This design was run with a modified .lib file in place of the original IHP SG13G2 PDK's. Gate delays, capacitances and power were changed (see the excerpt below), so these are not the results of the original IHP SG13G2. The PDK's .lef, .gds and wire RC files are unchanged.

<file path="config.mk">
export PLATFORM = ihp-sg13g2
export DESIGN_NAME = key_entry_accumulator
export DESIGN_NICKNAME = d
export VERILOG_FILES = /design/src/rtl/key_entry_accumulator_pkg.sv /design/src/rtl/key_entry_accumulator_edge.sv /design/src/rtl/key_entry_accumulator.sv
export SDC_FILE = /design/constraint.sdc
export NUM_CORES = 1
export LEC_CHECK = 0
export CORE_MARGIN = 17
export CORE_UTILIZATION = 60
export DETAILED_ROUTE_END_ITERATION = 16
export DONT_BUFFER_PORTS = 1
export LIB_FILES = /design/modified/sg13g2_stdcell_typ_1p20V_25C.lib
export PLACE_DENSITY_LB_ADDON = 0.1
export SETUP_SLACK_MARGIN = 0.5
export SLEW_MARGIN = 10
export SYNTH_ARGS = -nofsm -noshare
export SYNTH_HDL_FRONTEND = slang
export SYNTH_SLANG_ARGS = --single-unit
</file>
<file path="constraint.sdc">
create_clock -name clk -period 1.5 [get_ports clk]
set_input_delay 0.3 -clock clk [delete_from_list [all_inputs] [get_ports clk]]
set_output_delay 0.3 -clock clk [all_outputs]
set_load 0.05 [all_outputs]
</file>
<file path="src/rtl/key_entry_accumulator_pkg.sv">
// key_acc_pkg: shared keypad command codes and FSM state encoding for the
// key entry accumulator slice.
package key_acc_pkg;

  localparam logic [3:0] KEY_ADD       = 4'hA;
  localparam logic [3:0] KEY_CLR_ALL   = 4'hC;
  localparam logic [3:0] KEY_CLR_ENTRY = 4'hE;
  localparam logic [3:0] KEY_ENTER     = 4'hF;

  typedef enum logic [1:0] {
    S_IDLE  = 2'd0,
    S_ENTRY = 2'd1,
    S_DONE  = 2'd2
  } state_t;

endpackage

</file>
<file path="src/rtl/key_entry_accumulator_edge.sv">
// key_edge_detect: turns the debounced key-down level into a one-cycle event.
// Ports:
//   clk, rst     clock, async active-high reset
//   key_pressed  debounced key-down level
//   key_event    high for the first cycle of each press
// The previous-level register resets to 1 so a key held through reset
// release produces no event until it is released and pressed again.
module key_edge_detect (
  input  logic clk,
  input  logic rst,
  input  logic key_pressed,
  output logic key_event
);

  logic key_prev;

  always_ff @(posedge clk or posedge rst) begin
    if (rst) key_prev <= 1'b1;
    else     key_prev <= key_pressed;
  end

  assign key_event = key_pressed & ~key_prev;

endmodule

</file>
<file path="src/rtl/key_entry_accumulator.sv">
// key_entry_accumulator: builds multi-digit operands from keypad codes and
// adds committed operands into a running total.
// Ports:
//   clk, rst      clock, async active-high reset
//   key_value     keypad code, valid while key_pressed=1
//   key_pressed   debounced key-down level
//   entry         operand being typed
//   digit_cnt     digits currently in entry
//   total         running total
//   result_valid  one-cycle strobe on ENTER
//   overflow      sticky carry-out of any total addition
//   state_o       FSM state for debug/display
// Build option: define KEY_ACC_SATURATE_EN to clamp total at all-ones on
// carry-out instead of wrapping.
module key_entry_accumulator
  import key_acc_pkg::*;
#(
  parameter int ACC_W      = 12,
  parameter int MAX_DIGITS = 3,
  parameter int BASE       = 10
) (
  input  logic                              clk,
  input  logic                              rst,
  input  logic [3:0]                        key_value,
  input  logic                              key_pressed,
  output logic [ACC_W-1:0]                  entry,
  output logic [$clog2(MAX_DIGITS+1)-1:0]   digit_cnt,
  output logic [ACC_W-1:0]                  total,
  output logic                              result_valid,
  output logic                              overflow,
  output logic [1:0]                        state_o
);

  localparam int CNT_W = $clog2(MAX_DIGITS+1);

  if (BASE**MAX_DIGITS - 1 > 2**ACC_W - 1) begin : g_range_chk
    $error("key_entry_accumulator: BASE**MAX_DIGITS-1 does not fit in ACC_W bits");
  end

  state_t           state;
  logic             key_event;
  logic [ACC_W:0]   sum;
  logic [ACC_W-1:0] sum_total;

  key_edge_detect u_edge (
    .clk        (clk),
    .rst        (rst),
    .key_pressed(key_pressed),
    .key_event  (key_event)
  );

  always_comb begin
    sum       = {1'b0, total} + {1'b0, entry};
    sum_total = sum[ACC_W-1:0];
`ifdef KEY_ACC_SATURATE_EN
    if (sum[ACC_W]) sum_total = '1;
`else
    sum_total = sum[ACC_W-1:0];
`endif
  end

  always_ff @(posedge clk or posedge rst) begin
    if (rst) begin
      entry        <= '0;
      digit_cnt    <= '0;
      total        <= '0;
      result_valid <= 1'b0;
      overflow     <= 1'b0;
      state        <= S_IDLE;
    end else begin
      result_valid <= 1'b0;
      if (key_event) begin
        case (key_value)
          KEY_ADD, KEY_ENTER: begin
            // An empty entry commits nothing, but ENTER still strobes.
            if (digit_cnt != '0) begin
              total <= sum_total;
              if (sum[ACC_W]) overflow <= 1'b1;
            end
            entry     <= '0;
            digit_cnt <= '0;
            if (key_value == KEY_ENTER) begin
              result_valid <= 1'b1;
              state        <= S_DONE;
            end else begin
              state <= S_IDLE;
            end
          end
          KEY_CLR_ENTRY: begin
            entry     <= '0;
            digit_cnt <= '0;
            if (total == '0) state <= S_IDLE;
          end
          KEY_CLR_ALL: begin
            entry     <= '0;
            digit_cnt <= '0;
            total     <= '0;
            overflow  <= 1'b0;
            state     <= S_IDLE;
          end
          default: begin
            if (int'(key_value) < BASE) begin
              if (digit_cnt < CNT_W'(MAX_DIGITS)) begin
                entry     <= entry * ACC_W'(BASE) + ACC_W'(key_value);
                digit_cnt <= digit_cnt + 1'b1;
              end
              state <= S_ENTRY;
            end
          end
        endcase
      end
    end
  end

  assign state_o = state;

endmodule

</file>
<file path="ihp-sg13g2_excerpts/config.mk">
# From ihp-sg13g2/config.mk (excerpt)
# A value set with ?= is a default, which the design's own settings replace.
export DONT_USE_CELLS += \
sg13g2_lgcp_1 \
sg13g2_sighold \
sg13g2_slgcp_1 \
sg13g2_dfrbp_2
export IO_PLACER_V ?= Metal2
export IO_PLACER_H ?= Metal3
export MIN_ROUTING_LAYER    ?= Metal2
export MAX_ROUTING_LAYER    ?= Metal5
</file>
<file path="ihp-sg13g2_excerpts/tech.lef">
# From ihp-sg13g2/lef/sg13g2_tech.lef (excerpt)
LAYER Metal1
  TYPE ROUTING ;
  DIRECTION HORIZONTAL ;
  PITCH 0.42 ;
  WIDTH 0.16 ;
END Metal1
LAYER Metal2
  TYPE ROUTING ;
  DIRECTION VERTICAL ;
  PITCH 0.48 ;
  WIDTH 0.20 ;
END Metal2
LAYER Metal3
  TYPE ROUTING ;
  DIRECTION HORIZONTAL ;
  PITCH 0.42 ;
  WIDTH 0.20 ;
END Metal3
LAYER Metal4
  TYPE ROUTING ;
  DIRECTION VERTICAL ;
  PITCH 0.48 ;
  WIDTH 0.20 ;
END Metal4
LAYER Metal5
  TYPE ROUTING ;
  DIRECTION HORIZONTAL ;
  PITCH 0.42 ;
  WIDTH 0.20 ;
END Metal5
# From ihp-sg13g2/lef/sg13g2_stdcell.lef (excerpt)
SITE CoreSite
  CLASS CORE ;
  SIZE 0.48 BY 3.78 ;
END CoreSite
</file>
<file path="ihp-sg13g2_excerpts/setRC.tcl">
# From ihp-sg13g2/setRC.tcl (excerpt)
# kohm/um and pF/um, for estimates until the routed wires are extracted.
set_layer_rc -layer Metal2 -resistance 2.53519E-03 -capacitance 1.69121E-04
set_layer_rc -layer Metal3 -resistance 1.54329E-03 -capacitance 1.82832E-04
set_layer_rc -layer Metal4 -resistance 6.31424E-04 -capacitance 1.66454E-04
set_layer_rc -layer Metal5 -resistance 6.84051E-04 -capacitance 8.57431E-05
set_wire_rc -signal -resistance 2.07259E-03 -capacitance 1.73072E-04
set_wire_rc -clock -resistance 2.48603E-03 -capacitance 1.44812E-04
</file>
<file path="ihp-sg13g2_excerpts/modified/cells.lib">
/* modified .lib: these are not the original PDK's values */
/* Excerpt of the modified library that the flow read. It holds, for a selection of cell families,
   the type with the most instances after synthesis of the first run. Some cells of the worst setup
   path after layout of the first run are included. Delay tables are given for some arcs of that
   path, cut to the rows and columns near its slews and loads. Where several tables fit an arc's
   edges, the slowest sets its delay; tables that set no delay on this path are left out. Further
   tables are examples, with their first few index points only. Everything else is left out. */
/* /design/modified/sg13g2_stdcell_typ_1p20V_25C.lib (modified) */
library (sg13g2_stdcell_typ_1p20V_25C) {
  delay_model : table_lookup;
  capacitive_load_unit (1,pf);
  leakage_power_unit : "1pW";
  time_unit : "1ns";
  voltage_unit : "1V";
  nom_voltage : 1.2;
  power_lut_template (POWER_7x7ds1) {
    variable_1 : input_transition_time;
    variable_2 : total_output_net_capacitance;
  }
  lu_table_template (TIMING_DELAY_7x7ds1) {
    variable_1 : input_net_transition;
    variable_2 : total_output_net_capacitance;
  }
  power_lut_template (passive_POWER_7x1ds1) {
    variable_1 : input_transition_time;
  }
  cell (sg13g2_a21o_1) {
    area : 12.7008;
    pin (X) {
      direction : "output";
      function : "((A1*A2)+B1)";
      timing () {
        related_pin : "A1";
        timing_sense : positive_unate;
        timing_type : combinational;
        when : "!B1";
        cell_rise (TIMING_DELAY_7x7ds1) {
          index_1 ("0.0966, 0.174");
          index_2 ("0.001, 0.0234");
          values ( \
            "0.0781508, 0.125598", \
            "0.0951849, 0.143384" \
          );
        }
      }
    }
    pin (A1) {
      direction : "input";
      capacitance : 0.00410355;
    }
    pin (A2) {
      direction : "input";
      capacitance : 0.00423908;
    }
    pin (B1) {
      direction : "input";
      capacitance : 0.00397376;
    }
  }
  cell (sg13g2_a21oi_1) {
    area : 9.072;
    cell_leakage_power : 45.7908;
    pin (Y) {
      direction : "output";
      function : "!((A1*A2)+B1)";
    }
    pin (A1) {
      direction : "input";
      capacitance : 0.00455102;
    }
    pin (A2) {
      direction : "input";
      capacitance : 0.00460473;
    }
    pin (B1) {
      direction : "input";
      capacitance : 0.00434622;
    }
  }
  cell (sg13g2_and2_1) {
    area : 9.072;
    cell_leakage_power : 75.6855;
    pin (X) {
      direction : "output";
      function : "(A*B)";
      timing () {
        related_pin : "A";
        timing_sense : positive_unate;
        timing_type : combinational;
        cell_rise (TIMING_DELAY_7x7ds1) {
          index_1 ("0.0186, 0.0966, 0.174");
          index_2 ("0.001, 0.0234, 0.039");
          values ( \
            "0.0722643, 0.147239, 0.194876", \
            "0.107351, 0.183387, 0.23094", \
            "0.130376, 0.207313, 0.255112" \
          );
        }
      }
    }
    pin (A) {
      direction : "input";
      capacitance : 0.00294937;
    }
    pin (B) {
      direction : "input";
      capacitance : 0.0029419;
    }
  }
  cell (sg13g2_buf_1) {
    area : 7.2576;
    cell_leakage_power : 66.1902;
    pin (X) {
      direction : "output";
      function : "A";
    }
    pin (A) {
      direction : "input";
      capacitance : 0.00282924;
    }
  }
  cell (sg13g2_buf_2) {
    area : 9.072;
    pin (X) {
      direction : "output";
      function : "A";
      timing () {
        related_pin : "A";
        timing_sense : positive_unate;
        timing_type : combinational;
        cell_rise (TIMING_DELAY_7x7ds1) {
          index_1 ("0.0186, 0.0966, 0.174");
          index_2 ("0.001, 0.0468");
          values ( \
            "0.0499008, 0.11232", \
            "0.0832225, 0.146603", \
            "0.104782, 0.169482" \
          );
        }
      }
    }
    pin (A) {
      direction : "input";
      capacitance : 0.00327407;
    }
  }
  cell (sg13g2_dfrbpq_1) {
    area : 48.9888;
    cell_leakage_power : 382.887;
    pin (Q) {
      direction : "output";
      function : "IQ";
    }
    pin (CLK) {
      direction : "input";
      capacitance : 0.00318513;
      internal_power () {
        rise_power (passive_POWER_7x1ds1) {
          index_1 ("0.0186, 0.0966");
          values ( \
            "0.0165702, 0.0159907" \
          );
        }
      }
    }
    pin (D) {
      direction : "input";
      capacitance : 0.00163256;
    }
    pin (RESET_B) {
      direction : "input";
      capacitance : 0.00584966;
    }
    ff (IQ,IQN) {
      clear : "RESET_B'";
      clocked_on : "CLK";
      next_state : "D";
    }
  }
  cell (sg13g2_dfrbpq_2) {
    area : 50.8032;
    pin (Q) {
      direction : "output";
      function : "IQ";
      timing () {
        related_pin : "CLK";
        timing_sense : non_unate;
        timing_type : rising_edge;
        cell_rise (TIMING_DELAY_7x7ds1) {
          index_1 ("0.0186, 0.0966, 0.174");
          index_2 ("0.078, 0.1296");
          values ( \
            "0.189479, 0.237456", \
            "0.214608, 0.262649", \
            "0.23178, 0.279732" \
          );
        }
      }
    }
    pin (CLK) {
      direction : "input";
      capacitance : 0.00319592;
    }
    pin (D) {
      direction : "input";
      capacitance : 0.00163677;
    }
    pin (RESET_B) {
      direction : "input";
      capacitance : 0.00590033;
    }
    ff (IQ,IQN) {
      clear : "RESET_B'";
      clocked_on : "CLK";
      next_state : "D";
    }
  }
  cell (sg13g2_inv_1) {
    area : 5.4432;
    cell_leakage_power : 38.432;
    pin (Y) {
      direction : "output";
      function : "!(A)";
      timing () {
        related_pin : "A";
        timing_sense : negative_unate;
        timing_type : combinational;
        cell_rise (TIMING_DELAY_7x7ds1) {
          index_1 ("0.0186, 0.0966, 0.174");
          index_2 ("0.001, 0.0234, 0.039");
          values ( \
            "0.0226212, 0.0933866, 0.140951", \
            "0.0438167, 0.140117, 0.189576", \
            "0.0544052, 0.177133, 0.232361" \
          );
        }
      }
    }
    pin (A) {
      direction : "input";
      capacitance : 0.00301082;
    }
  }
  cell (sg13g2_mux2_1) {
    area : 18.144;
    cell_leakage_power : 120.706;
    pin (X) {
      direction : "output";
      function : "(!S*A0)+(S*A1)";
      timing () {
        related_pin : "A0";
        timing_sense : positive_unate;
        timing_type : combinational;
        cell_rise (TIMING_DELAY_7x7ds1) {
          index_1 ("0.0186, 0.0966, 0.174");
          index_2 ("0.001, 0.0234");
          values ( \
            "0.0738744, 0.139909", \
            "0.107082, 0.173428", \
            "0.12968, 0.196861" \
          );
        }
      }
    }
    pin (A0) {
      direction : "input";
      capacitance : 0.00316983;
    }
    pin (A1) {
      direction : "input";
      capacitance : 0.00328846;
    }
    pin (S) {
      direction : "input";
      capacitance : 0.00575735;
    }
  }
  cell (sg13g2_nand2_1) {
    area : 7.2576;
    cell_leakage_power : 33.3107;
    pin (Y) {
      direction : "output";
      function : "!(A*B)";
    }
    pin (A) {
      direction : "input";
      capacitance : 0.00360741;
    }
    pin (B) {
      direction : "input";
      capacitance : 0.00372265;
    }
  }
  cell (sg13g2_nand4_1) {
    area : 10.8864;
    pin (Y) {
      direction : "output";
      function : "!(A*B*C*D)";
      timing () {
        related_pin : "A";
        timing_sense : negative_unate;
        timing_type : combinational;
        cell_fall (TIMING_DELAY_7x7ds1) {
          index_1 ("0.0186, 0.0966");
          index_2 ("0.001, 0.0234");
          values ( \
            "0.0325711, 0.13464", \
            "0.0474718, 0.153616" \
          );
        }
      }
      timing () {
        related_pin : "C";
        timing_sense : negative_unate;
        timing_type : combinational;
        cell_fall (TIMING_DELAY_7x7ds1) {
          index_1 ("0.0186, 0.0966, 0.174");
          index_2 ("0.001, 0.0234");
          values ( \
            "0.0451381, 0.146555", \
            "0.0597588, 0.163648", \
            "0.0699749, 0.178507" \
          );
        }
      }
    }
    pin (A) {
      direction : "input";
      capacitance : 0.00358879;
    }
    pin (B) {
      direction : "input";
      capacitance : 0.00376292;
    }
    pin (C) {
      direction : "input";
      capacitance : 0.00378634;
    }
    pin (D) {
      direction : "input";
      capacitance : 0.00374917;
    }
  }
  cell (sg13g2_nor2_1) {
    area : 7.2576;
    cell_leakage_power : 34.8279;
    pin (Y) {
      direction : "output";
      function : "!(A+B)";
    }
    pin (A) {
      direction : "input";
      capacitance : 0.00374004;
    }
    pin (B) {
      direction : "input";
      capacitance : 0.00359044;
    }
  }
  cell (sg13g2_nor4_2) {
    area : 21.7728;
    pin (Y) {
      direction : "output";
      function : "!(A+B+C+D)";
      timing () {
        related_pin : "C";
        timing_sense : negative_unate;
        timing_type : combinational;
        cell_rise (TIMING_DELAY_7x7ds1) {
          index_1 ("0.0186, 0.0966");
          index_2 ("0.001, 0.0468");
          values ( \
            "0.0521491, 0.208908", \
            "0.065644, 0.223799" \
          );
        }
      }
    }
    pin (A) {
      direction : "input";
      capacitance : 0.00708342;
    }
    pin (B) {
      direction : "input";
      capacitance : 0.00703211;
    }
    pin (C) {
      direction : "input";
      capacitance : 0.00697663;
    }
    pin (D) {
      direction : "input";
      capacitance : 0.00680678;
    }
  }
  cell (sg13g2_o21ai_1) {
    area : 9.072;
    cell_leakage_power : 107.644;
    pin (Y) {
      direction : "output";
      function : "!((A1+A2)*B1)";
      timing () {
        related_pin : "A1";
        timing_sense : negative_unate;
        timing_type : combinational;
        cell_rise (TIMING_DELAY_7x7ds1) {
          index_1 ("0.0186, 0.0966");
          index_2 ("0.001, 0.0234");
          values ( \
            "0.0394365, 0.13194", \
            "0.0562555, 0.151059" \
          );
        }
      }
      internal_power () {
        related_pin : "B1";
        rise_power (POWER_7x7ds1) {
          index_1 ("0.0186, 0.0966");
          index_2 ("0.001, 0.0234");
          values ( \
            "0.00233029, 0.00303695", \
            "0.00211926, 0.00271218" \
          );
        }
      }
    }
    pin (A1) {
      direction : "input";
      capacitance : 0.00418072;
    }
    pin (A2) {
      direction : "input";
      capacitance : 0.00414234;
    }
    pin (B1) {
      direction : "input";
      capacitance : 0.00397994;
    }
  }
  cell (sg13g2_or2_1) {
    area : 9.072;
    cell_leakage_power : 91.916;
    pin (X) {
      direction : "output";
      function : "(A+B)";
      timing () {
        related_pin : "A";
        timing_sense : positive_unate;
        timing_type : combinational;
        cell_rise (TIMING_DELAY_7x7ds1) {
          index_1 ("0.0186, 0.0966, 0.174");
          index_2 ("0.001, 0.0234, 0.039");
          values ( \
            "0.0580577, 0.126011, 0.170747", \
            "0.0963363, 0.164829, 0.209619", \
            "0.121022, 0.19041, 0.235158" \
          );
        }
      }
    }
    pin (A) {
      direction : "input";
      capacitance : 0.00340687;
    }
    pin (B) {
      direction : "input";
      capacitance : 0.00317003;
    }
  }
  cell (sg13g2_xnor2_1) {
    area : 14.5152;
    cell_leakage_power : 167.5;
    pin (Y) {
      direction : "output";
      function : "!(A^B)";
      timing () {
        related_pin : "A";
        timing_sense : non_unate;
        timing_type : combinational;
        cell_rise (TIMING_DELAY_7x7ds1) {
          index_1 ("0.0186, 0.0966, 0.174");
          index_2 ("0.001, 0.0234, 0.039");
          values ( \
            "0.0348135, 0.119306, 0.176862", \
            "0.0524402, 0.139893, 0.197683", \
            "0.0633902, 0.157675, 0.215964" \
          );
        }
      }
      internal_power () {
        related_pin : "B";
        rise_power (POWER_7x7ds1) {
          index_1 ("0.0186, 0.0966, 0.174");
          index_2 ("0.001, 0.0234, 0.039");
          values ( \
            "0.0152729, 0.0152095, 0.014863", \
            "0.0146255, 0.0149282, 0.0148547", \
            "0.0146363, 0.014955, 0.0148494" \
          );
        }
      }
    }
    pin (A) {
      direction : "input";
      capacitance : 0.00742076;
    }
    pin (B) {
      direction : "input";
      capacitance : 0.00671657;
    }
  }
}
</file>
(results with the modified .lib)
=== Yosys cells after proc, flatten, opt, wreduce, memory -nomap -nowiden ===
Index checks and enable logic that the tools add are counted.

* Output and inout port bits: 30
* Flip-flop bits (word level): 31
* Logic and storage cells: 52
* Bits in latches: 0
* Memories kept: 0
* ROM bits: 0
* Bits in writable memories: 0

* $add $sub $neg: 3
* Mux-type cells: 18
* Equality and inequality tests: 7
* Multipliers: 1
* Reduce and logical (&&, ||, !) cells: 12
* Shift-type cells: 0
* Magnitude comparators: 2
* Div/mod/pow operators: 0
* Bitwise gates (word level): 2

{| class="wikitable"
|+ Operator list
! operator !! count
|-
| $mux 12 || 4
|-
| $pmux 12 s2 || 1
|-
| $eq 4x4->1 const B || 4
|-
| $add 12x12->13 || 1
|-
| $add 12x4->12 || 1
|-
| $logic_not 12->1 || 1
|-
| $mul 12x3->11 const B || 1
|-
| $mux 2 || 6
|-
| $reduce_and 3->1 || 3
|-
| $reduce_bool 2->1 || 4
|-
| $ne 2x2->1 const B || 3
|-
| $pmux 2 s3 || 1
|-
| $mux 1 || 5
|-
| $lt 4x4->1 const B || 1
|-
| $reduce_and 4->1 || 1
|-
| $reduce_bool 4->1 || 1
|-
| $reduce_or 4->1 || 1
|-
| $add 2x1->2 const B || 1
|-
| $lt 2x2->1 const B || 1
|-
| $pmux 1 s2 || 1
|-
| $reduce_or 2->1 || 1
|-
| $and 1x1->1 || 1
|-
| $not 1->1 || 1
|}

=== Longest topological paths before layout ===
Gate-level depths: netlist of the first run.

* Depth after elaboration: 5
* Mapped depth: 12
* Gate-level depth less buffers: 10

=== Hierarchy ===
From an unflattened synthesis of the first run, not the netlist that was laid out.

* Cells, all modules: 411
* Area total of the unflattened synthesis: 5,207.1 µm²

{| class="wikitable"
|+ Modules (own cells, without submodules)
! module !! cells each !! area each (µm²) !! sequential area each (µm²) !! times used
|-
| key_entry_accumulator || 407 || 5,138.1 || 1,469.7 || 1
|-
| key_edge_detect || 4 || 68.9 || 49.0 || 1
|}

=== Worst setup path before layout of the first run ===
OpenSTA, ideal clock, no wires.

* Path type: reg2reg
* Start: register entry[2]
* End: register entry[11]
* Data arrival time: 1.179 ns
* Setup time: 0.081 ns
* Period minus slack after synthesis: 1.260 ns
* Cell stages (with the launch flop): 12
* Path slack: 0.240 ns
* Cell sequence: dfrbpq_1 > buf_8 > and2_2 > a21o_2 > nand3_1 > and2_1 > o21ai_1 > mux2_1 > a22oi_1 > nor2b_2 > xnor2_1 > o21ai_1

* Word-level cells in the longest chain between the ends: 5

{| class="wikitable"
|+ Ends and longest elaborated chain
! element !! RTL line !! RTL
|-
| start: declaration || key_entry_accumulator.sv:26 || <nowiki>output logic [ACC_W-1:0] entry,</nowiki>
|-
| start signal: assignment || key_entry_accumulator.sv:104 || <nowiki>entry <= entry * ACC_W'(BASE) + ACC_W'(key_value);</nowiki>
|-
| $mul 12x3->11 || key_entry_accumulator.sv:104 ||
|-
| $add 12x4->12 || key_entry_accumulator.sv:104 ||
|-
| $mux 12 || key_entry_accumulator.sv:103 || <nowiki>if (digit_cnt < CNT_W'(MAX_DIGITS)) begin</nowiki>
|-
| $mux 12 || key_entry_accumulator.sv:102 || <nowiki>if (int'(key_value) < BASE) begin</nowiki>
|-
| $mux 12 || key_entry_accumulator.sv:73 || <nowiki>case (key_value)</nowiki>
|}

Every way passes these cells. The select of a mux whose other input is x is not followed.
A chain may end at the register's enable or synchronous reset.

=== Worst setup path after layout of the first run ===
* Start: register total[0]
* End: register total[10]

* Word-level cells in the longest chain between the ends: 3

{| class="wikitable"
|+ Ends and longest elaborated chain
! element !! RTL line !! RTL
|-
| start: declaration || key_entry_accumulator.sv:28 || <nowiki>output logic [ACC_W-1:0] total,</nowiki>
|-
| start signal: assignment || key_entry_accumulator.sv:77 || <nowiki>total <= sum_total;</nowiki>
|-
| $add 12x12->13 || key_entry_accumulator.sv:53 || <nowiki>sum = {1'b0, total} + {1'b0, entry};</nowiki>
|-
| $mux 12 || key_entry_accumulator.sv:76 || <nowiki>if (digit_cnt != '0) begin</nowiki>
|-
| $pmux 12 s2 || key_entry_accumulator.sv:73 ||
|}

Every way passes these cells. The select of a mux whose other input is x is not followed.

=== The excerpt's cells in the synthesized netlist of the first run ===
{| class="wikitable"
|+ Instances and area
! library cell !! count !! area (µm²)
|-
| o21ai_1 || 51 || 462.7
|-
| nand2_1 || 44 || 319.3
|-
| dfrbpq_1 || 31 || 1,518.7
|-
| nor2_1 || 29 || 210.5
|-
| xnor2_1 || 24 || 348.4
|-
| a21oi_1 || 24 || 217.7
|-
| and2_1 || 16 || 145.2
|-
| a21o_1 || 15 || 190.5
|-
| inv_1 || 15 || 81.6
|-
| or2_1 || 13 || 117.9
|-
| buf_1 || 12 || 87.1
|-
| nand4_1 || 7 || 76.2
|-
| buf_2 || 5 || 45.4
|-
| mux2_1 || 3 || 54.4
|-
| nor4_2 || 2 || 43.5
|-
| types not in the excerpt (21) || 87 || 1,003.1
|-
| all cells || 378 || 4,922.2
|}

=== Slew, load and delay along the final worst setup path of the first run ===
Extracted parasitics: loads include the wires, and delays are computed at the effective capacitance, not at the whole load.

* Path type: reg2reg
* Clock arrival at the launching flip-flop: 0.2053 ns

{| class="wikitable"
|+ Arc by arc
! library cell !! arc !! edge in and out !! wire delay to the input (ns) !! input slew (ns) !! load (pF) !! cell delay (ns) !! arrival at the output (ns)
|-
| dfrbpq_2 || CLK -> Q || rise -> rise || 0.0000 || 0.0417 || 0.0850 || 0.2027 || 0.4080
|-
| a22oi_1 || A2 -> Y || rise -> fall || 0.0007 || 0.1193 || 0.0081 || 0.0792 || 0.4879
|-
| o21ai_1 || A1 -> Y || fall -> rise || 0.0000 || 0.0566 || 0.0208 || 0.1300 || 0.6180
|-
| buf_2 || A -> X || rise -> rise || 0.0003 || 0.1367 || 0.0152 || 0.1142 || 0.7325
|-
| nand4_1 || A -> Y || rise -> fall || 0.0002 || 0.0403 || 0.0043 || 0.0518 || 0.7846
|-
| nand4_1 || C -> Y || fall -> rise || 0.0000 || 0.0529 || 0.0169 || 0.0550 || 0.8397
|-
| buf_2 || A -> X || rise -> rise || 0.0004 || 0.0521 || 0.0149 || 0.0832 || 0.9232
|-
| a221oi_1 || C1 -> Y || rise -> fall || 0.0002 || 0.0370 || 0.0079 || 0.0325 || 0.9559
|-
| nor4_2 || C -> Y || fall -> rise || 0.0000 || 0.0768 || 0.0241 || 0.1418 || 1.0977
|-
| a21o_1 || A1 -> X || rise -> rise || 0.0001 || 0.1448 || 0.0121 || 0.1124 || 1.2102
|-
| nand2b_2 || B -> Y || rise -> fall || 0.0000 || 0.0431 || 0.0101 || 0.0317 || 1.2419
|-
| nand4_1 || D -> Y || fall -> rise || 0.0001 || 0.0258 || 0.0046 || 0.0273 || 1.2693
|-
| nand4_1 || C -> Y || rise -> fall || 0.0000 || 0.0381 || 0.0029 || 0.0576 || 1.3270
|}

* Data arrival time: 1.3270 ns
* Data required time: 1.6205 ns
* Path slack: 0.2935 ns

(results with the modified .lib)
==> impl_metrics.tcl, run 1 <==
set metrics [dict create \
    maxCapViolCount 0 \
    relSlewSlack_pct 86.9 \
    outcome "finished clean" \
    post-route-period-util_pct 80.4 \
    grt_setup_unrepaired "yes" \
    wl_metal4_um 687 \
    vdd_drop_max_mv 15.0 \
    insertedDiodeCount 0 \
    ios 37 \
    layout.nets 444 \
    grt_overflow 0 \
    finish.utilization_pct 72.5 \
    tap_cells 0 \
    clock_skew_ns 0.00659 \
    wl_metal3_mm 4.61 \
    start_util_pct 62.7 \
    cp_data_arrival_time_ns 1.33 \
    drive_above_1_share_pct 16.8 \
    metal2Wirelength_mm 5.53 \
    cp_top_family "simple AND/OR/NAND/NOR gates" \
    ys_seq_area_share_pct 30.9 \
    min_period_ns 1.21 \
    clkTransAtPathRegs_ns 0.04 \
    worst_setup_path_start_kind "register" \
    cts.sinks 31 \
    worst-path-buf-inv 2 \
    yosysUniqueCellTypes 36 \
    synth_flop_cell "dfrbpq_1" \
    drtIter0Drc 204 \
    syn_nets 385 \
    cts_tree "built" \
    yosysWarnings 1 \
    cp_slowest_cell "dfrbpq_2" \
    final_common_cell "o21ai_1" \
    grt_pass1_vias 2771 \
    nFillCells 379 \
    core_um2 7850 \
    post-place-ws_ns 0.261 \
    path_cells "a22oi_1 -> o21ai_1 -> buf_2 -> nand4_1 -> nand4_1 -> buf_2 -> a221oi_1 -> nor4_2 -> a21o_1 -> nand2b_2 -> nand4_1 -> nand4_1" \
    port_buffers 0 \
    fmax_mhz 829 \
    cp_common_cell "nand4_1" \
    p_leak_nw 94.7 \
    setup_violations 0 \
    htree_levels 3 \
    avgSynthCellArea_um2 13.0 \
    max_stage_delay_ns 0.20 \
    final_hold_viol_count 0 \
    syn_area_um2 4920 \
    crit_path_max_fanout 6 \
    critPathKind "register to register" \
    gr-usage-all-layers_pct 9.85 \
    wirelength_mm 10.9 \
    synthCells 378 \
    drv_fanout 0 \
    tns_ns 0 \
    grt_max_degree 14 \
    clockRootBuffer "buf_4" \
    clk_path_buf_depth 2 \
    worst_setup_path_end_kind "register" \
    tightest_slew_ns 0.328 \
    vias 2927 \
    drtAntennaViolNets 0 \
    clk_latency_ns 0.21 \
    grt_pass1_wl_mm 17.5 \
    worst_slack_ns 0.294 \
    via_per_inst 6.65 \
    dieWidth_um 125 \
    fp.dieH_um 125 \
    cts_hold_buffers 0 \
    cp.required_ns 1.62 \
    numCtsBuffers 9 \
    synth-seq-cells 31 \
    wire_per_inst_um 24.7 \
    slew_viol_final 0 \
    drc 0 \
    p_per_area_nw_per_um2 1170 \
    place.gp.congestion 0.483 \
    layout_common_cells "51 x o21ai_1, 48 x buf_1, 43 x nand2_1" \
    timing.hold.ws_ns 0.138 \
    rows 23 \
    drt-pass1-iter-count 4 \
    area_delta_synth_final_pct 15.6 \
    antenna_found_initial 0 \
    hp-class "input pin to register" \
    die_area_um2 15500 \
    dp_hpwl_mm 7.75 \
]
kinds of logic (layout without fill, tap and decap cells):
| family | count (synthesis) | after routing | share of synthesized area (%) |
|---|---|---|---|
| AOI/OAI and AO/OA | 106 | 106 | 21.8 |
| and+or+nand+nor | 168 | 168 | 30.3 |
| buffers and inverters | 40 | 102 | 7.11 |
| DFF | 31 | 31 | 30.9 |
| muxes | 3 | 3 | 1.11 |
| xor gates and xnor gates | 30 | 30 | 8.85 |
cell type report:
| cell class | instances | area (µm²) | area share [%] |
|---|---|---|---|
| Multi-Input combinational cell | 307 | 3110 | 54.6 |
| Clock buffer | 14 | 169 | 2.97 |
| Inverter | 16 | 96.2 | 1.69 |
| Timing Repair Buffer | 72 | 777 | 13.6 |
| Sequential cell | 31 | 1540 | 27.1 |
sequential cells by signal, indices dropped and copies added, names as in the netlist:
signal           flops
overflow             1
state_o              2
total               12
result_valid         1
digit_cnt            2
u_edge.key_prev      1
entry               12
where the power goes:
group	internal, mW	total (mW)	switching (mW)
logic	1.69	3.32	1.63
clock network	0.323	0.574	0.251
registers	2.23	2.79	0.557
path summary, 6_finish.rpt:
| check | from | to | slack (ns) | cells past startpoint |
|---|---|---|---|---|
| max | total[0] | total[10] | 0.29 | 12 |
| min | key_pressed | u_edge.key_prev | 0.14 | 1 |
| max reg2reg | total[0] | total[10] | 0.29 | 12 |
| min reg2reg | entry[5] | entry[5] | 0.22 | 2 |
| max in group asynchronous | rst | total[3] | 0.87 | 3 |
| min in group asynchronous | rst | digit_cnt[0] | 0.27 | 1 |
worst register-to-register path, stage by stage (launching register included):
cell,delay (ns)
dfrbpq_2,0.20
a22oi_1,0.08
o21ai_1,0.13
buf_2,0.11
nand4_1,0.05
nand4_1,0.06
buf_2,0.08
a221oi_1,0.03
nor4_2,0.14
a21o_1,0.11
nand2b_2,0.03
nand4_1,0.03
nand4_1,0.06
cells in the mapped netlist, types with 12 or more instances:
| library cell | n | area [µm²] |
|---|---|---|
| o21ai_1 | 51 | 463 |
| nand2_1 | 44 | 319 |
| dfrbpq_1 | 31 | 1520 |
| nor2_1 | 29 | 210 |
| a21oi_1 | 24 | 218 |
| xnor2_1 | 24 | 348 |
| and2_1 | 16 | 145 |
| a21o_1 | 15 | 191 |
| inv_1 | 15 | 81.6 |
| nand3_1 | 13 | 118 |
| or2_1 | 13 | 118 |
| buf_1 | 12 | 87.1 |
repair_timing:
item	in CTS	in global routing
setup buffers	20	12
hold endpoints to repair	0	0
gates resized for setup	38	14
setup endpoints to repair	16	28
pin swaps	14	14
stage by stage:
stage               instance area, µm²  power [mW]  instances
floorplan                         5010        5.15        378
global placement                  5010        5.49        394
detailed placement                5010        5.53        394
CTS                               5530        6.48        428
global route                      5690        7.01        440
finish                            5690        6.68        440
metal layers:
metal | vias to the layer above | track usage, % | share of wire (%)
Metal3 | 146 | 14.2 | 42
Metal2 | 1326 | 26.6 | 51
Metal1 | 1451 | - | -
Metal5 | - | 0 | 0.35
Metal4 | 4 | 0.153 | 6.3
Note: power is estimated with default switching activity, not from simulation.
==> run 2, diff against run 1 <==
--- a/config.mk
+++ b/config.mk
@@ -6,7 +6,7 @@
 export NUM_CORES = 1
 export LEC_CHECK = 0
 export CORE_MARGIN = 17
-export CORE_UTILIZATION = 60
+export CORE_UTILIZATION = 58
 export DETAILED_ROUTE_END_ITERATION = 16
 export DONT_BUFFER_PORTS = 1
 export LIB_FILES = /design/modified/sg13g2_stdcell_typ_1p20V_25C.lib
==> constraint.sdc (replaced) <==
create_clock -name clk -period 1.1 [get_ports clk]
set_input_delay 0.22 -clock clk [delete_from_list [all_inputs] [get_ports clk]]
set_output_delay 0.22 -clock clk [all_outputs]
set_load 0.05 [all_outputs]
(results with the modified .lib)
==> run 2 against run 1 <==
  * Critical path depth shrank 2
  * Via count grew 31%
  * Sequential power grew 32%
  * Power grew 70%
  * Setup slack lost 0.43 ns
  * Critical endpoint unchanged
  * First-iteration DRC count grew 110%
  * Worst hold slack lost 0.092 ns
  * Die area grew 2.5%
  * Count of clock-buffer cells in the layout grew 2
  * The flow now finishes with violations (negative setup slack)
  * Register-to-register slack lost 0.43 ns
==> impl_metrics.tcl, run 2 (synthesized netlist as in run 1, its figures left out) <==
set metrics [dict create \
    critPathKind "register to register" \
    p_per_area_nw_per_um2 1550 \
    final_common_cell "buf_1" \
    grt_max_degree 14 \
    dp_hpwl_mm 8.48 \
    drive_above_1_share_pct 29.1 \
    rows 23 \
    clock_skew_ns 0.0108 \
    p_leak_nw 81.5 \
    via_per_inst 7.36 \
    tightest_slew_ns 0.212 \
    grt_pass1_wl_mm 20.9 \
    clk_path_buf_depth 2 \
    worst_setup_path_start_kind "register" \
    largestRegisters "entry: 12 flops, total: 12 flops" \
    layout_common_cells "87 x buf_1, 51 x o21ai_1, 35 x nand2_1" \
    core_um2 7970 \
    cp-startpoint "entry[0]" \
    hp-start "key_pressed" \
    worst_setup_path_end_kind "register" \
    vias 3841 \
    htree_levels 3 \
    slew_viol_final 0 \
    r2r_start "entry[0]" \
    clk_latency_ns 0.21 \
    hp-class "input pin to register" \
    nFillCells 193 \
    grt_pass1_vias 3127 \
    drtAntennaViolNets 0 \
    layout.nets 524 \
    start_util_pct 61.8 \
    setup_violations 14 \
    drtIter0Drc 425 \
    cts_tree "built" \
    min_period_ns 1.24 \
    drc 0 \
    dieWidth_um 126 \
    gr-usage-all-layers_pct 11.7 \
    ios 37 \
    fp.dieH_um 126 \
    reg2reg_depth 10 \
    relSlewSlack_pct 91.5 \
    vdd_drop_max_mv 20.8 \
    die_area_um2 15900 \
    port_buffers 0 \
    drt-pass1-iter-count 5 \
    clockRootBuffer "buf_4" \
    fmax_mhz 806 \
    place.gp.congestion 0.487 \
    cp.required_ns 1.23 \
    wirelength_mm 17.0 \
    insertedDiodeCount 0 \
    cts_hold_buffers 0 \
    placed_area_um2 5540 \
    drv_fanout 0 \
    post-route-period-util_pct 113 \
    grt_overflow 0 \
    worst_slack_ns -0.141 \
    numCtsBuffers 9 \
    final_hold_viol_count 0 \
    area_delta_synth_final_pct 48.2 \
    cts.sinks 31 \
    wire_per_inst_um 32.6 \
    grt_setup_unrepaired "yes" \
    cp_data_arrival_time_ns 1.37 \
    design_area_um2 7300 \
    maxCapViolCount 0 \
    violations "negative setup slack" \
    outcome "finished, violations left" \
    crit_path_max_fanout 4 \
    clkTransAtPathRegs_ns 0.05 \
    whs_path_depth 1 \
    power_mw 11.3 \
    antenna_found_initial 0 \
    tap_cells 0 \
]
[run 2: path summary, 6_finish.rpt]
check / endpoint / slack (ns)
setup reg to reg: total[10] / -0.14
setup / recovery: total[10] / -0.14
min in group asynchronous: total[9] / 0.14
hold / removal: u_edge.key_prev / 0.05
max in group asynchronous: digit_cnt[1] / 0.64
hold reg to reg: entry[5] / 0.24
[run 2: worst max-delay path, cell delays in order (launching register included)]
cell	delay [ns]
dfrbpq_2	0.15
a22oi_1	0.07
o21ai_1	0.15
a21oi_1	0.12
nor4_2	0.15
a221oi_1	0.11
nor4_2	0.15
a21o_1	0.12
nor2b_1	0.07
o21ai_1	0.04
nand4_1	0.02
[run 2: power breakdown]
group          total (mW)  internal, mW  switching (mW)
Combinational        6.80          3.59            3.21
Clock               0.845         0.467           0.378
Sequential           3.69          3.10           0.591
Total                11.3          7.15            4.18
[run 2: final cells by class]
class / instances / area [µm²] / area share, %
repair buffers: 152 / 2240 / 30.8
flip-flops and latches: 31 / 1570 / 21.5
inverters: 16 / 98.0 / 1.34
clock buffers: 16 / 183 / 2.51
multi-input cells: 307 / 3200 / 43.9
[run 2: layer usage]
metal | share of wire [%] | wire length, µm | track usage (%)
Metal5 | 0.21 | 36 | 0
Metal3 | 39 | 6540 | 16.3
Metal2 | 45 | 7590 | 32.2
Metal4 | 17 | 2820 | 0.358
[run 2: through the flow]
step	setup TNS [ns]	utilization (%)	setup slack, ns	hold WS, ns	std cells
6_report	-1.43	91.6	-0.141	0.0458	522
3_3_place_gp	0	69.5	0.00258	0.213	442
3_5_place_dp	-0.0618	69.5	-0.0282	0.217	442
2_1_floorplan	-0.0695	-	-0.0695	0.244	378
4_1_cts	-0.00515	86.2	-0.00515	0.0434	505
5_1_grt	-2.23	91.6	-0.205	0.0253	522
[run 2: what timing repair did]
action | CTS | global route
endpoints found under the setup margin | 59 | 60
hold endpoints to repair | 0 | 0
setup buffers | 47 | 17
pin swaps | 40 | 15
resized for setup | 126 | 30
==> run 3, diff against run 2 <==
--- a/config.mk
+++ b/config.mk
@@ -6,7 +6,7 @@
 export NUM_CORES = 1
 export LEC_CHECK = 0
 export CORE_MARGIN = 17
-export CORE_UTILIZATION = 58
+export CORE_UTILIZATION = 60
 export DETAILED_ROUTE_END_ITERATION = 16
 export DONT_BUFFER_PORTS = 1
 export LIB_FILES = /design/modified/sg13g2_stdcell_typ_1p20V_25C.lib
==> constraint.sdc (replaced) <==
create_clock -name clk -period 1.51 [get_ports clk]
set_input_delay 0.302 -clock clk [delete_from_list [all_inputs] [get_ports clk]]
set_output_delay 0.302 -clock clk [all_outputs]
set_load 0.05 [all_outputs]
(results with the modified .lib)
==> run 3 against run 2 <==
  * The flow now finishes without violations
  * Final cell count is 11% lower
  * Die area decreased by 2.4%
  * Via count is 24% lower
  * Power down 41%
  * First-iteration DRC count shrank 51%
  * Clock power fell by 31%
  * Sequential share of layout area grew 5.0 points
  * Routed wire length is 35% lower
  * Critical path type unchanged
  * Largest cell class unchanged
==> impl_metrics.tcl, run 3 (synthesized netlist as in run 1, its figures left out) <==
set metrics [dict create \
    cp_slowest_cell "dfrbpq_2" \
    crit_path_max_fanout 6 \
    worst_setup_path_end_kind "register" \
    cts_tree "built" \
    p_per_area_nw_per_um2 1150 \
    setup_violations 0 \
    metal2Wirelength_mm 5.72 \
    tns_ns 0 \
    max_stage_delay_ns 0.20 \
    insertedDiodeCount 0 \
    reg2reg_setup_slack_ns 0.27 \
    antenna_found_initial 0 \
    fmax_mhz 807 \
    pwr-share-seq_pct 41.1 \
    drtIter0Drc 208 \
    wl_metal4_um 740 \
    ios 37 \
    grt_pass1_vias 2638 \
    htree_levels 3 \
    layout_common_cells "64 x buf_1, 51 x o21ai_1, 43 x nand2_1" \
    p_clk_share_pct 8.6 \
    grt_max_degree 14 \
    wirelength_mm 11.0 \
    grt_setup_unrepaired "yes" \
    rows 23 \
    switchingPower_mw 2.44 \
    placed_cells 400 \
    vdd_drop_max_mv 14.3 \
    area_delta_synth_final_pct 18.1 \
    core_um2 7850 \
    final_common_cell "buf_1" \
    place.gp.congestion 0.483 \
    numCtsBuffers 9 \
    fp.dieH_um 125 \
    drc 0 \
    register_area_um2 1540 \
    cts.sinks 31 \
    clkTransAtPathRegs_ns 0.04 \
    grtUsagemetal3_pct 13.8 \
    clock_skew_ns 0.00784 \
    relSlewSlack_pct 88.2 \
    die_area_um2 15500 \
    clk_path_buf_depth 2 \
    cp_data_arrival_time_ns 1.36 \
    clockRootBuffer "buf_4" \
    dieWidth_um 125 \
    start_util_pct 62.7 \
    grt_pass1_wl_mm 16.4 \
    p_comb_share_pct 50.3 \
    maxCapViolCount 0 \
    cp_top_family "compound AO/OA/AOI/OAI gates" \
    post-route-period-util_pct 82.1 \
    layout.cells.non_filler 462 \
    multi_input_area_um2 3120 \
    worst_setup_path_start_kind "register" \
    via_per_inst 6.35 \
    port_buffers 0 \
    p_leak_nw 90.3 \
    slew_viol_final 0 \
    tightest_slew_ns 0.296 \
    drive_above_1_share_pct 17.5 \
    critPathKind "register to register" \
    gr-usage-all-layers_pct 9.30 \
    final_hold_viol_count 0 \
    tap_cells 0 \
    drt-pass1-iter-count 4 \
    dp_hpwl_mm 7.59 \
    wl_metal3_mm 4.56 \
    nFillCells 376 \
    min_period_ns 1.24 \
    path_cells "a22oi_1 -> o21ai_1 -> buf_2 -> a21oi_2 -> nor4_2 -> a221oi_1 -> nor4_2 -> a21o_1 -> nor2b_2 -> o21ai_1 -> nand4_1" \
    largestRegisters "entry: 12 flops, total: 12 flops" \
    cp.required_ns 1.63 \
    layout.nets 464 \
    globalRoutemetal4Util_pct 0 \
    grt_overflow 0 \
    clk_latency_ns 0.21 \
    wire_per_inst_um 23.9 \
    p_int_mw 4.26 \
    worst-path-buf-inv 1 \
    vias 2934 \
    outcome "finished clean" \
    sw_frac_of_total_pct 36.4 \
    drtAntennaViolNets 0 \
    hp-class "input pin to register" \
    grt.metal2_usage_pct 24.8 \
    grt.busiest_layer "Metal2" \
    drv_fanout 0 \
]
[run 3: worst paths after layout]
check                              from         endpoint  depth (start not counted)
setup / recovery               total[0]        total[10]                         11
hold / removal              key_pressed  u_edge.key_prev                          1
setup reg to reg               total[0]        total[10]                         11
hold reg to reg            digit_cnt[1]     digit_cnt[1]                          2
max in group asynchronous           rst         entry[2]                          2
min in group asynchronous           rst        total[11]                          1
[run 3: power groups by stage]
stage / combinational, mW / clock [mW] / sequential (mW)
finish: 3.37 / 0.579 / 2.75
global route: 3.60 / 0.620 / 2.80
CTS: 2.90 / 0.583 / 2.75
detailed placement: 2.74 / 0 / 2.76
global placement: 2.71 / 0 / 2.75
floorplan: 2.28 / 0 / 2.83
[run 3: layer usage]
layer / up-vias / part of all wire [%]
Metal1: 1487 / -
Metal2: 1327 / 52
Metal3: 120 / 41
Metal4: 0 / 6.7
Metal5: - / 0
[run 3: final cells by class]
cell class	instances	share of cell area (%)
multi-input combinational	307	53.6
clock buffer	16	3.15
timing repair buffer	92	15.1
sequential	31	26.5
inverter	16	1.62
[run 3: what timing repair did]
item	4_1_cts	5_1_grt
hold endpoints to repair	0	0
hold buffers	0	0
setup buffers	15	31
setup endpoints to repair	25	23
resized for setup	27	34
pin swaps	13	20
[run 3: through the flow]
stage / hold slack, ns / total power [mW] / util [%] / setup slack, ns / cell area, µm²
after floorplan: 0.244 / 5.11 / - / 0.340 / 5010
after global placement: 0.209 / 5.46 / 64.4 / 0.288 / 5050
after detailed placement: 0.212 / 5.50 / 64.4 / 0.255 / 5050
after CTS: 0.127 / 6.24 / 69.1 / 0.312 / 5420
after global routing: 0.117 / 7.01 / 74.1 / 0.182 / 5810
final: 0.139 / 6.70 / 74.1 / 0.271 / 5810
